==> config.mk <==
export PLATFORM = asap7
export DESIGN_NAME = noc_async_fifo_wr_side
export DESIGN_NICKNAME = d
export VERILOG_FILES = /design/src/rtl/noc_async_fifo_wr_side.sv
export SDC_FILE = /design/constraint.sdc
export NUM_CORES = 1
export LEC_CHECK = 0
export ABC_AREA = 1
export BUFFER_PORTS_ARGS = -buffer_cell BUFx2_ASAP7_75t_R
export CAP_MARGIN = 20
export CORE_UTILIZATION = 60
export CORNER = WC
export DETAILED_ROUTE_END_ITERATION = 10
export GPL_TIMING_DRIVEN = 0
export HOLD_SLACK_MARGIN = 3.0
export PLACE_DENSITY = 0.85
export SETUP_SLACK_MARGIN = 10.0
export SYNTH_ARGS = -nofsm -noshare
export SYNTH_HDL_FRONTEND = slang
export SYNTH_SLANG_ARGS = --single-unit
==> constraint.sdc <==
# times in ps, capacitances in fF
create_clock -name clk_i -period 820 [get_ports clk_i]
set_clock_uncertainty 20 [all_clocks]
set_input_delay 41 -clock clk_i [delete_from_list [all_inputs] [get_ports clk_i]]
set_output_delay 41 -clock clk_i [all_outputs]
set_load 5 [all_outputs]
==> src/rtl/noc_async_fifo_wr_side.sv <==
// Producer end of the NoC dual-clock FIFO link.
// Holds packets in a local register-file ring and publishes a Gray write pointer.
// The remote reader indexes the ring with its own Gray read pointer.
// That read pointer is synchronized locally to derive full and fill level.
module noc_async_fifo_wr_side #(
  parameter int PACKET_SIZE = 128,
  parameter int AWIDTH      = 3
) (
  input  logic                   clk_i,
  input  logic                   reset_n_i,
  input  logic                   wr_valid_i,
  input  logic [PACKET_SIZE-1:0] wr_data_i,
  output logic                   wr_ready_o,
  output logic [PACKET_SIZE-1:0] fifo_data_o,
  input  logic [AWIDTH:0]        fifo_raddr_i,
  output logic [AWIDTH:0]        fifo_waddr_o,
  output logic [AWIDTH:0]        fill_level_o
);

  localparam int DEPTH = 2 ** AWIDTH;
  // Inverting the top two Gray bits of the read pointer gives the write
  // pointer value that sits exactly DEPTH entries ahead (full).
  localparam int unsigned    FULL_MASK_INT = 32'd3 << (AWIDTH - 1);
  localparam logic [AWIDTH:0] FULL_MASK    = FULL_MASK_INT[AWIDTH:0];
  localparam logic [AWIDTH:0] PTR_ONE      = (AWIDTH + 1)'(1);

  function automatic logic [AWIDTH:0] bin2gray(input logic [AWIDTH:0] b);
    return b ^ (b >> 1);
  endfunction

  function automatic logic [AWIDTH:0] gray2bin(input logic [AWIDTH:0] g);
    logic [AWIDTH:0] b;
    b[AWIDTH] = g[AWIDTH];
    for (int i = AWIDTH - 1; i >= 0; i--) begin
      b[i] = b[i+1] ^ g[i];
    end
    return b;
  endfunction

  logic [AWIDTH:0]        wbin_q, wbin_d;
  logic [AWIDTH:0]        wgray_q, wgray_d;
  logic [AWIDTH:0]        rsync1_q, rsync1_d;
  logic [AWIDTH:0]        rsync2_q, rsync2_d;
  logic [PACKET_SIZE-1:0] mem [DEPTH];

  logic                   full;
  logic                   accept;
  logic                   mem_we;
  logic [AWIDTH:0]        rbin;
  logic [AWIDTH-1:0]      rd_idx;
  logic                   rd_acc;

  // Full/ready/level are derived from registered state only.
  always_comb begin
    full         = (wgray_q == (rsync2_q ^ FULL_MASK));
    wr_ready_o   = ~full;
    rbin         = gray2bin(rsync2_q);
    fill_level_o = wbin_q - rbin;
    fifo_waddr_o = wgray_q;
  end

  // Next-state: advance the write pointer on a transfer, shift the synchronizer.
  always_comb begin
    accept   = wr_valid_i & wr_ready_o;
    mem_we   = accept & reset_n_i;
    wbin_d   = wbin_q;
    wgray_d  = wgray_q;
    if (accept) begin
      wbin_d  = wbin_q + PTR_ONE;
      wgray_d = bin2gray(wbin_q + PTR_ONE);
    end
    rsync1_d = fifo_raddr_i;
    rsync2_d = rsync1_q;
  end

  // Pointer and synchronizer registers; reset returns the link to empty.
  always_ff @(posedge clk_i or negedge reset_n_i) begin
    if (!reset_n_i) begin
      wbin_q   <= '0;
      wgray_q  <= '0;
      rsync1_q <= '0;
      rsync2_q <= '0;
    end else begin
      wbin_q   <= wbin_d;
      wgray_q  <= wgray_d;
      rsync1_q <= rsync1_d;
      rsync2_q <= rsync2_d;
    end
  end

  // Ring storage; no reset, written on the same edge the pointer is published.
  always_ff @(posedge clk_i) begin
    if (mem_we) begin
      mem[wbin_q[AWIDTH-1:0]] <= wr_data_i;
    end
  end

  // Remote read index from the raw Gray pointer; the reader only addresses
  // entries whose write it has already observed, so no synchronization here.
  always_comb begin
    rd_acc = fifo_raddr_i[AWIDTH];
    rd_idx = '0;
    for (int i = AWIDTH - 1; i >= 0; i--) begin
      rd_acc    = rd_acc ^ fifo_raddr_i[i];
      rd_idx[i] = rd_acc;
    end
    fifo_data_o = mem[rd_idx];
  end

endmodule

==> impl.org, run 1 <==
** Logic synthesis
- Warning count from the yosys run :: 1
- The share of synthesized area in the top cell type comes to 0.390.
- Seq cells post-synth :: 1039
- Post-synth top area cell :: DFFHQNx1_ASAP7_75t_R
- Averaged over all synthesized cells, the footprint is 0.138 sq um.
- Sequential cell area fraction in the yosys report :: 0.397
- Top area cells in the synthesized netlist :: DFFHQNx1_ASAP7_75t_R 39%, AO21x1_ASAP7_75t_R 16%, OAI21x1_ASAP7_75t_R 12%
- Number of distinct standard cells referenced by the synthesized netlist :: 31
- Summing every instance area after synthesis gives 766 sq um.
- Synthesized instance count :: 5558

** Cells and area
- Leading cell type in the layout, fill and taps excluded :: BUFx2_ASAP7_75t_R
- After routing the design area is 868 sq um.
- The repair_antennas step left the layout with diodes totalling 0.
- The filler cells instantiated in the layout total 5959.
- Registers take 304 sq um.
- Leading cell types in the layout, fill and taps excluded :: 1413 x BUFx2_ASAP7_75t_R, 1394 x AO21x1_ASAP7_75t_R, 1024 x DFFHQNx1_ASAP7_75t_R
- Summing all multi-input logic gate instances after layout gives 397 sq um.
- Fraction of layout instances using a drive strength above 1 :: 0.263
- Non-filler instance count after layout :: 6937
- Relative to the synthesized area, the layout overhead comes to 13.3%.
- After the last flow step, the layout net total stands at 6699.

** Clocking
- Clock-pin transition on the worst setup and hold timing paths :: 28 ps
- CTS placed an instance of BUFx8_ASAP7_75t_R at the clock tree root.
- The number of clock buffers added by TritonCTS is 56.
- In this run, post-CTS repair resized a total of 0 instances.
- Maximum clock insertion buffer count :: 3
- Number of sinks on the clock net :: 1039
- CTS HTree Levels :: 2
- TritonCTS built the clock tree.
- The later pin in the worst-skew pair is clocked with a latency of 162 ps.

** Status
- Result of the run :: complete, no violations

** Die
- Vert. Die Dim :: 37.7 um
- Initial core utilization :: 0.602
- Total die area :: 1420 sq um
- Std-Cell Rows :: 132
- The core region is 1270 sq um.
- During I/O placement, the number of pins put on the boundary was 272.
- Die Width :: 37.7 um

** Critical path
- Ordered cell list for the critical path :: BUFx2 -> BUFx2 -> BUFx2 -> BUFx2 -> INVx1 -> BUFx2 -> BUFx2 -> AO21x1 -> AO21x1 -> AND3x1 -> NOR2x1 -> BUFx2
- Of all nets on the critical path, the largest fanout is 10.
- Data required time of the worst path :: 759 ps
- Crit end category :: output pin
- The worst register-to-register path has a setup slack of 170 ps.
- STA classifies the critical path startpoint as an input pin.
- Library cell appearing most often on the critical path :: BUFx2_ASAP7_75t_R
- Maximum cell stage delay along the critical path :: 120 ps
- Data on the critical path arrives at its endpoint at 661 ps.
- On the critical path, the stage with the largest delay is an instance of BUFx2_ASAP7_75t_R.
- The critical path is of the in2out type.

** Timing
- The number of hold violations in the final report was 0.
- Slew at the pin closest to its max-slew limit :: 208 ps
- Headroom to the max-slew limit came out at 0.351.
- In the post-route analysis, the smallest setup slack over all paths is 97.6 ps.
- Maximum clock rate :: 1.38 GHz
- RSZ-0062 raised after global routing :: false
- In the finished design, the share of the clock period the worst path needs comes to 0.881.
- Summed negative setup slack over all endpoints :: 0 ps
- Setup violations remaining at the end of the flow were counted as 0.
- Clock period minus worst slack :: 722 ps
- The final-report max-slew violation count was 0.

** Global route
- The via count of the first global-routing pass was 51200.
- For this run, the total global-route usage over all layers was measured as 0.159.
- Total congestion overflow :: 0
- Largest net degree at the start of global routing :: 25
- The first global-routing pass estimated 28.9 mm of wire.

** Route
- Initial drt markers :: 1013
- M3 wirelength from detailed routing :: 9.85 mm
- The routed layout has 56200 vias.
- Detailed-routing iteration count for the pre-antenna-repair pass :: 4
- Remaining DRCs :: 0
- Wire segments on M4 add up to 2.49 mm in the final route.
- Wires add up to 19.4 mm.
- After detailed routing, no signal wire sits above M7.
- For this block, wires on M2 add up to 6.50 mm.
- Detail-routed via count per cell :: 8.10
- After detailed routing, the average wire length per cell comes to 2.79 um.
- Antenna-violating nets left :: 0

** Place
- In this run the cell area measured after placement is 787 sq um.
- Placer congestion estimate :: 0.595
- Place WS :: 198 ps
- The wire-length estimate of the detail-placed layout is 13.6 mm.
- Input and output buffers added on the ports amount to 143.
- Including well taps, the total number of placed cells is 6046.

** Run
- Total of max-cap violations :: 0

** Power and ir drop
- The worst-case IR drop observed on VDD is 3690 uV.
- Total chip power :: 0.00564 W
- The analysis attributes to cell leakage a power of 9800 nW.
- Cell area power density :: 6500 nW/um^2

** Min path
- The tightest min-delay check is of the in2reg type.
==> per-stage QoR <==
step | utilization | hold slack (ps)
4_1_cts | 0.682 | 3.75
3_3_place_gp | 0.618 | 31.2
3_5_place_dp | 0.618 | 31.6
2_1_floorplan | - | -7.25
6_report | 0.682 | 9.98
5_1_grt | 0.682 | 4.95
==> synth_stat cells <==
master,number
AO21x1_ASAP7_75t_R,1394
DFFHQNx1_ASAP7_75t_R,1024
NAND2x1_ASAP7_75t_R,825
OAI21x1_ASAP7_75t_R,775
NAND3x1_ASAP7_75t_R,512
BUFx2_ASAP7_75t_R,467
INVx1_ASAP7_75t_R,94
AOI21x1_ASAP7_75t_R,81
AND3x1_ASAP7_75t_R,79
BUFx3_ASAP7_75t_R,78
BUFx12f_ASAP7_75t_R,46
BUFx6f_ASAP7_75t_R,45
NOR2x1_ASAP7_75t_R,45
NAND2x2_ASAP7_75t_R,40
DFFASRHQNx1_ASAP7_75t_R,15
XOR2x2_ASAP7_75t_R,9
AND2x2_ASAP7_75t_R,5
AND2x4_ASAP7_75t_R,4
XNOR2x2_ASAP7_75t_R,4
BUFx4_ASAP7_75t_R,2
BUFx4f_ASAP7_75t_R,2
OR3x1_ASAP7_75t_R,2
XOR2x1_ASAP7_75t_R,2
BUFx5_ASAP7_75t_R,1
FAx1_ASAP7_75t_R,1
NOR2x2_ASAP7_75t_R,1
NOR3x1_ASAP7_75t_R,1
NOR3x2_ASAP7_75t_R,1
OR2x2_ASAP7_75t_R,1
TIEHIx1_ASAP7_75t_R,1
XNOR2x1_ASAP7_75t_R,1
==> critical path, delay by kind of cell <==
kind,cells,cell delay (ps)
AO/OA/AOI/OAI,2,63
buffers and inverters,8,471
AND/OR/NAND/NOR,2,71
==> what timing repair did <==
action,CTS,global route
hold buffers,790,0
endpoints found under the hold margin,1050,0
endpoints found under the setup margin,0,0
setup buffers,0,0
==> report_power, final <==
group / switching (W) / internal, W / leakage, nW
Sequential: 0.000423 / 0.00235 / 3220
Combinational: 0.00110 / 0.000902 / 6090
Clock: 0.000418 / 0.000442 / 486
==> layout make-up <==
class                      instances  share of cell area
tie                               15            0.000756
buffer                           641              0.0692
clock inverter                    14             0.00208
clock buffer                      87              0.0251
sequential                      1039               0.351
tap                              331              0.0111
multi-input combinational       3783               0.458
inverter                          94             0.00474
timing repair buffer             933              0.0784
==> worst paths after layout <==
check,from,endpoint,depth (start not counted)
setup / recovery,fifo_raddr_i[1],fifo_data_o[124],12
hold / removal,wr_data_i[123],mem[7][123],6
setup reg to reg,rsync2_q[3],mem[0][12],14
hold reg to reg,rsync1_q[1],rsync2_q[1],1
max in group asynchronous,reset_n_i,wbin_q[2],7
min in group asynchronous,reset_n_i,rsync1_q[3],7
==> sequential cells by signal, summed over array words and instances (netlist names) <==
name / flops
mem: 1024
rsync2_q: 4
fifo_waddr_o: 3
rsync1_q: 4
wbin_q: 4
==> logic make-up after synthesis <==
kind of cell	after synthesis	synth area share
compound gates	2250	0.290
simple gates	1516	0.226
xor+xnor	16	0.00341
buf+inv	735	0.0838
fa+ha+maj	1	0.000266
flops	1039	0.397
other cells	1	0.0000571
==> per-layer routing <==
metal  vias to the layer above  global-route usage
M1                       20800                   -
M4                         435              0.0390
M3                        4033               0.344
M6                           8                   0
M5                          13              0.0279
M7                           -             0.00166
M2                       30900               0.361
Note: power is estimated with default switching activity, not from simulation.
==> inputs of run 2 (changes only) <==
--- a/config.mk
+++ b/config.mk
@@ -5,7 +5,6 @@
 export SDC_FILE = /design/constraint.sdc
 export NUM_CORES = 1
 export LEC_CHECK = 0
-export ABC_AREA = 1
 export BUFFER_PORTS_ARGS = -buffer_cell BUFx2_ASAP7_75t_R
 export CAP_MARGIN = 20
 export CORE_UTILIZATION = 60
==> impl.org, run 2 <==
** Critical path
- The worst setup path is of the in2out kind.
- Of all nets on the critical path, the largest fanout is 10.
- Crit path arrival time :: 710 ps
- The critical path goes through BUFx2 -> BUFx2 -> BUFx2 -> BUFx2 -> BUFx3 -> INVx1 -> BUFx2 -> NAND2x1 -> BUFx3 -> OAI22x1 -> AO221x1 -> BUFx2.
- Crit end category :: output pin
- On the worst path, the slowest cell contributes a delay of 128 ps.
- STA classifies the critical path startpoint as an input pin.
- Data required time of the worst path :: 759 ps
- By instance count, the cell type seen most on the critical path is BUFx2_ASAP7_75t_R.
- The slowest stage of the critical path belongs to the cell BUFx2_ASAP7_75t_R.

** Logic synthesis
- Most instantiated library cell after synthesis :: DFFHQNx1_ASAP7_75t_R
- Synthesis produced 5454 cells.
- Warning count from the yosys run :: 1
- Of the synthesized area, sequential elements account for 0.433.
- Averaged over all synthesized cells, the footprint is 0.129 sq um.
- Most instantiated flip-flop cell in the synthesis netlist :: DFFHQNx1_ASAP7_75t_R
- Post-synth top area cell :: DFFHQNx1_ASAP7_75t_R
- Sorting the synthesized cells by how often they occur yields 1024 x DFFHQNx1_ASAP7_75t_R, 899 x NOR2x1_ASAP7_75t_R, 858 x AO21x1_ASAP7_75t_R.
- Seq cells post-synth :: 1039
- Combined area of all synthesized cells :: 703 sq um
- Number of distinct standard cells referenced by the synthesized netlist :: 31
- Synth async-reset ratio :: 0.0144
- After synthesis, the cell types taking the most area are DFFHQNx1_ASAP7_75t_R 42%, NOR2x1_ASAP7_75t_R 11%, AO21x1_ASAP7_75t_R 11%.
- Of the post-synthesis cell area, the dominant cell type holds 0.425.

** Power and ir drop
- Total power for the finished layout comes to 0.00593 W.
- Cell area power density :: 7340 nW/um^2
- Across the VDD grid, the largest voltage drop is 3130 uV.
- Internal power comes to 0.00413 W.
- Switching part of the total power :: 0.302
- Switching power total :: 0.00179 W
- The share of total power dissipated in the clock network is 0.154.
- The share of total power dissipated in sequential elements is 0.461.
- Logic pwr share :: 0.385
- In this run the static leakage power is 9810 nW.

** Clocking
- Clock tree synthesis inserted a total of 57 buffers.
- After clock tree synthesis, the clock-pin slew on the worst setup and hold paths is 26 ps.
- In this run the deepest clock path goes through 3 buffers.
- The H-tree was split into 2 levels.
- After clock tree synthesis, the repair step resized 0 gates.
- Number of sinks on the clock net :: 1039
- CTS tree :: built
- Worst-Skew Late Latency :: 162 ps
- Clock tree synthesis selected as its root buffer the cell BUFx8_ASAP7_75t_R.

** Route
- Vias post-DR :: 53800
- The detailed router put a total of 6.22 mm of wire on M2.
- In the detailed route, the total length drawn on M3 is 8.77 mm.
- Aggregate routed wire length :: 18.0 mm
- The first TritonRoute pass finished after 4 iterations.
- Wire segments on M4 add up to 2.59 mm in the final route.
- Remaining DRCs :: 0
- Dividing the detail-routed wire length by the instance count gives 2.63 um.
- The detailed router finished its first iteration with 1410 violations.
- Antenna-violating nets left :: 0
- After detailed routing, the number of vias per cell comes to 7.87.

** Cells and area
- Number of flip-flops under the largest register name :: 1024
- Post-synthesis to final-layout area growth :: 15.0%
- Number of nets at the end of the flow :: 6616
- Ant. Diodes :: 0
- Leading cell types in the layout, fill and taps excluded :: 1207 x BUFx2_ASAP7_75t_R, 1024 x DFFHQNx1_ASAP7_75t_R, 899 x NOR2x1_ASAP7_75t_R
- Design Area, Final :: 808 sq um
- The library cell used most frequently in the layout, excluding fill and tap cells, is BUFx2_ASAP7_75t_R.
- Of the cells placed in the final design, the portion with a size suffix greater than 1 is 0.380.
- Counting the fill cells in the layout gives 5579.
- For this run, the number of standard cells in the final layout without fillers is 6845.

** Die
- For this design the top-level I/O count stands at 272.
- Die Width :: 36.2 um
- The die covers 1310 sq um.
- The core region is 1160 sq um.
- The initial utilization of the core area, before any placement, comes to 0.604.
- Measured along the y axis, the die boundary spans 36.2 um.
- After floorplanning, the core was divided into 126 placement rows.

** Timing
- Max_slew headroom :: 0.377
- Maximum clock rate :: 1.30 GHz
- Final clock period utilization by the worst path :: 0.940
- Clock period minus worst slack :: 771 ps
- RSZ-0062 raised after global routing :: false
- Final setup fails :: 0
- Slew at the pin closest to its max-slew limit :: 199 ps
- Pins Over Slew Limit :: 0
- The number of hold violations in the final report was 0.
- Setup slack on the critical path of the routed design comes to 49.1 ps.
- In the final timing run, aggregate negative setup slack is 0 ps.

** Global route
- Via count of the first global-routing pass :: 47900
- Largest net degree at the start of global routing :: 25
- Overall fraction of global-route tracks in use :: 0.161
- Total congestion overflow :: 0
- Global-route wire length before repair :: 26.7 mm

** Place
- Place WS :: 158 ps
- Placer congestion estimate :: 0.614
- Counting tap cells, the placed design contains a total of 6055 instances.
- Estimated wirelength of the detail-placed design :: 12.1 mm
- Post-placement cell area :: 733 sq um
- Number of port buffers :: 271

** Run
- Total of max-cap violations :: 0

** Min path
- The path class of the tightest hold or removal check is in2reg.

** Status
- The run finished with clean final reports.
run 2: changes by cell type in the layout (fill, tap and decap cells not counted), sizes merged, moves of 51 or more:
cell   before   now
NOR2       46   899
OAI21     775     1
NAND3     512     0
NAND2     865   362
INV       106   480
OA211       0   340
BUF      1661  1494
AND3       79   226
OA21        0   135
AO21     1394  1268
OR3         2   113
AND2        9    66
AOI21      81    30
run 2: final cells by class:
cell class	instances	area (sq um)	area share
clock buffer	92	23.9	0.0296
timing repair buffer	953	69.5	0.0859
tap	316	9.21	0.0114
buffer	449	49.1	0.0608
inverter	467	20.4	0.0253
tie	15	0.656	0.000812
sequential	1039	304	0.376
multi-input combinational	3498	329	0.407
clock inverter	16	2.22	0.00274
run 2: cell families (layout without fill, tap and decap cells):
family	Yosys count	after routing	synth area share
compound gates	1805	1805	0.254
xor+xnor	18	18	0.00419
fa+ha+maj	1	1	0.000290
buf+inv	916	1977	0.0989
flops	1039	1039	0.433
other cells	1	15	0.0000622
simple gates	1674	1674	0.210
run 2: power by group through the flow:
stage | sequential [W] | combinational [W] | clock, W
after floorplan | 0.00273 | 0.00185 | 0
after global placement | 0.00276 | 0.00209 | 0
after detailed placement | 0.00277 | 0.00212 | 0
after CTS | 0.00273 | 0.00226 | 0.000907
after global routing | 0.00277 | 0.00238 | 0.000942
final | 0.00274 | 0.00228 | 0.000913
run 2: worst paths after layout:
check                      depth (start not counted)             from         endpoint  slack [ps]
max                                               12  fifo_raddr_i[1]  fifo_data_o[95]          49
min                                                6    wr_data_i[39]       mem[7][39]          13
max reg2reg                                        6        wbin_q[2]      mem[5][114]         198
min reg2reg                                        1      rsync1_q[0]      rsync2_q[0]          36
max in group asynchronous                          7        reset_n_i      rsync2_q[1]         698
min in group asynchronous                          7        reset_n_i        wbin_q[2]          32
run 2: worst max-delay path, delay by kind of cell:
kind	cells	cell delay (ps)
buf+inv	9	487
compound gates	2	89
simple gates	1	77
run 2: what timing repair did:
item	4_1_cts	5_1_grt
hold buffers	682	0
setup buffers	0	0
endpoints found under the hold margin	1049	0
run 2: routing by layer:
layer,global-route usage,up-vias,share of wire
M7,0,-,0
M6,0,0,0.00061
M5,0.0279,8,0.025
M4,0.0394,393,0.14
M3,0.334,4324,0.49
M2,0.379,29000,0.34
M1,-,20100,-
run 2: through the flow:
step	utilization	hold WS [ps]
3_3_place_gp	0.630	31.0
2_1_floorplan	-	-7.25
4_1_cts	0.695	3.07
5_1_grt	0.695	3.47
3_5_place_dp	0.630	31.1
6_report	0.695	12.7
==> inputs of run 3 (changes only) <==
--- a/config.mk
+++ b/config.mk
@@ -12,7 +12,7 @@
 export DETAILED_ROUTE_END_ITERATION = 10
 export GPL_TIMING_DRIVEN = 0
 export HOLD_SLACK_MARGIN = 3.0
-export PLACE_DENSITY = 0.85
+export PLACE_DENSITY = 0.8
 export SETUP_SLACK_MARGIN = 10.0
 export SYNTH_ARGS = -nofsm -noshare
 export SYNTH_HDL_FRONTEND = slang
==> impl.org, run 3 (synthesis results as in run 2) <==
** Status
- Result of the run :: complete, no violations

** Die
- The die covers 1310 sq um.
- Row generation in the floorplan step produced 126 rows.
- The core region is 1160 sq um.
- Die Width :: 36.2 um
- Vert. Die Dim :: 36.2 um
- Initial core utilization :: 0.604
- Count of boundary I/O pins :: 272

** Critical path
- The critical path in this run is classified as in2out.
- In this run the worst path has a maximum fanout of 10.
- At the worst endpoint, the required time is 759 ps.
- In this run the critical register-to-register path is launched from wbin_q[2].
- R2r setup slk :: 200 ps
- The worst setup path is captured at an output pin.
- Crit path arrival time :: 699 ps
- Worst r2r path cells :: 6
- In this run the critical register-to-register path is captured at mem[5][82].
- CP startpoint kind :: input pin

** Global route
- For this run, the total global-route usage over all layers was measured as 0.159.
- For this run the aggregate overflow at the end of global routing stands at 0.
- Via count of the first global-routing pass :: 47600
- The first global-routing pass estimated 26.4 mm of wire.
- Largest net degree at the start of global routing :: 25

** Clocking
- For the worst-skew pair, the clock arrives at the later sink with an insertion delay of 155 ps.
- CTS HTree Levels :: 2
- CTS placed an instance of BUFx8_ASAP7_75t_R at the clock tree root.
- Total clock buffers created by CTS :: 56
- After clock tree synthesis, the clock-pin slew on the worst setup and hold paths is 28 ps.
- TritonCTS built the clock tree.
- Cts repair resizes :: 0
- In this run the post-CTS setup repair buffer count came out at 0.
- The clock drives 1039 sinks.
- No sink is reached through more buffers than the 3 on the longest clock path.

** Timing
- Max_slew headroom :: 0.378
- RSZ-0062 raised after global routing :: false
- Of the available clock period, the critical path in the final layout requires 0.926.
- Pins Over Slew Limit :: 0
- After layout, the minimum clock period comes to 760 ps.
- The number of hold violations in the final report was 0.
- For the pin with the worst max-slew slack, the measured transition is 199 ps.
- Based on the critical path, the design can be clocked at up to 1.32 GHz.
- Final setup fails :: 0
- Summed over all failing endpoints, the final setup total negative slack is 0 ps.

** Cells and area
- The library cell used most frequently in the layout, excluding fill and tap cells, is BUFx2_ASAP7_75t_R.
- Core utilization of the finished layout :: 0.694
- Register cell area after layout :: 304 sq um
- Fraction of layout instances using a drive strength above 1 :: 0.378
- The repair_antennas step left the layout with diodes totalling 0.
- In the final layout, the multi-input gates occupy 329 sq um.
- From synthesis to final layout, the design area changed by 14.8%.
- The register with the most flip-flops in the layout has 1024 of them.
- Number of nets at the end of the flow :: 6604
- Leaving out fill and tap cells, the most frequent cells in the layout are 1192 x BUFx2_ASAP7_75t_R, 1024 x DFFHQNx1_ASAP7_75t_R, 899 x NOR2x1_ASAP7_75t_R.
- Number of filler cells placed in the layout :: 5891

** Min path
- Path category of the worst min-delay check :: in2reg
- Hold depth :: 6
- Worst hold start :: wr_data_i[115]
- Hold EP :: mem[6][115]

** Power and ir drop
- Logic pwr share :: 0.385
- In this run the static leakage power is 9800 nW.
- Internal power comes to 0.00413 W.
- Of the total power, the share spent switching nets is 0.300.
- Peak supply drop :: 3090 uV
- In this run the power density over the cells is 7330 nW/um^2.
- The analysis attributes to net switching a power of 0.00177 W.
- Clock network fraction of design power :: 0.153
- Part of the total power dissipated in sequential elements :: 0.462

** Run
- The tool flagged a number of max-cap violations equal to 0.

** Place
- In this run the tool buffered the top-level ports with 271 buffer cells.
- Placer congestion estimate :: 0.598
- The wire-length estimate of the detail-placed layout is 12.2 mm.

** Route
- Antenna-violating nets left :: 0
- Remaining DRCs :: 0
- Detail-routed via count per cell :: 7.78
- The detailed router placed 53100 vias in this run.
- The first detailed-routing pass ran for 4 iterations.
- Aggregate routed wire length :: 17.8 mm
- After detailed routing, the average wire length per cell comes to 2.61 um.
- In this run, the number of DRC markers left after iteration 0 of detailed routing was 1322.
==> run 3: power by group through the flow <==
stage	Combinational, W	Sequential [W]	Clock (W)
global placement	0.00209	0.00276	0
finish	0.00227	0.00273	0.000907
floorplan	0.00185	0.00273	0
global route	0.00237	0.00277	0.000936
CTS	0.00225	0.00273	0.000903
detailed placement	0.00212	0.00277	0
==> run 3: worst max path at each step <==
stage,startpoint,endpoint
2_1_floorplan,rsync2_q[2],fill_level_o[1]
3_3_place_gp,fifo_raddr_i[1],fifo_data_o[125]
3_5_place_dp,fifo_raddr_i[1],fifo_data_o[95]
4_1_cts,rsync2_q[2],fill_level_o[2]
5_1_grt,rsync2_q[2],fill_level_o[2]
6_report,fifo_raddr_i[1],fifo_data_o[95]
==> run 3: area by class of cell <==
type / count / area share
Inverter: 467 / 0.0253
Clock buffer: 84 / 0.0295
Sequential cell: 1039 / 0.377
Tie cell: 15 / 0.000813
Timing Repair Buffer: 942 / 0.0851
Tap cell: 316 / 0.0114
Buffer: 449 / 0.0609
Multi-Input combinational cell: 3498 / 0.408
Clock inverter: 17 / 0.00195
==> run 3: metal layers <==
layer | GRT usage | share of wire | wire length [um] | vias up
M7 | 0 | 0 | 0 | -
M6 | 0 | 0 | 0 | 0
M5 | 0.0248 | 0.022 | 396 | 2
M4 | 0.0345 | 0.13 | 2330 | 330
M3 | 0.330 | 0.49 | 8660 | 3800
M2 | 0.384 | 0.36 | 6440 | 28900
M1 | - | - | - | 20000
==> run 3: through the flow <==
step	hold WS (ps)	area, sq um	setup WS (ps)	total power, W	std cells
6_report	17.1	807	60.4	0.00591	6827
5_1_grt	6.90	807	48.4	0.00607	6827
4_1_cts	4.13	807	67.0	0.00588	6827
3_5_place_dp	30.8	733	139	0.00489	6055
3_3_place_gp	30.9	733	140	0.00486	6055
2_1_floorplan	-7.25	704	254	0.00459	5468
==> run 3: what timing repair did <==
item,4_1_cts,5_1_grt
endpoints found under the hold margin,1049,0
hold buffers,671,0
endpoints found under the setup margin,0,0
==> run 3: critical path, cell delays in order <==
cell	delay, ps
BUFx2_ASAP7_75t_R	24
BUFx2_ASAP7_75t_R	27
BUFx2_ASAP7_75t_R	37
BUFx3_ASAP7_75t_R	37
INVx1_ASAP7_75t_R	92
BUFx2_ASAP7_75t_R	128
NAND2x1_ASAP7_75t_R	75
BUFx3_ASAP7_75t_R	75
OAI22x1_ASAP7_75t_R	32
AO221x1_ASAP7_75t_R	57
BUFx2_ASAP7_75t_R	56
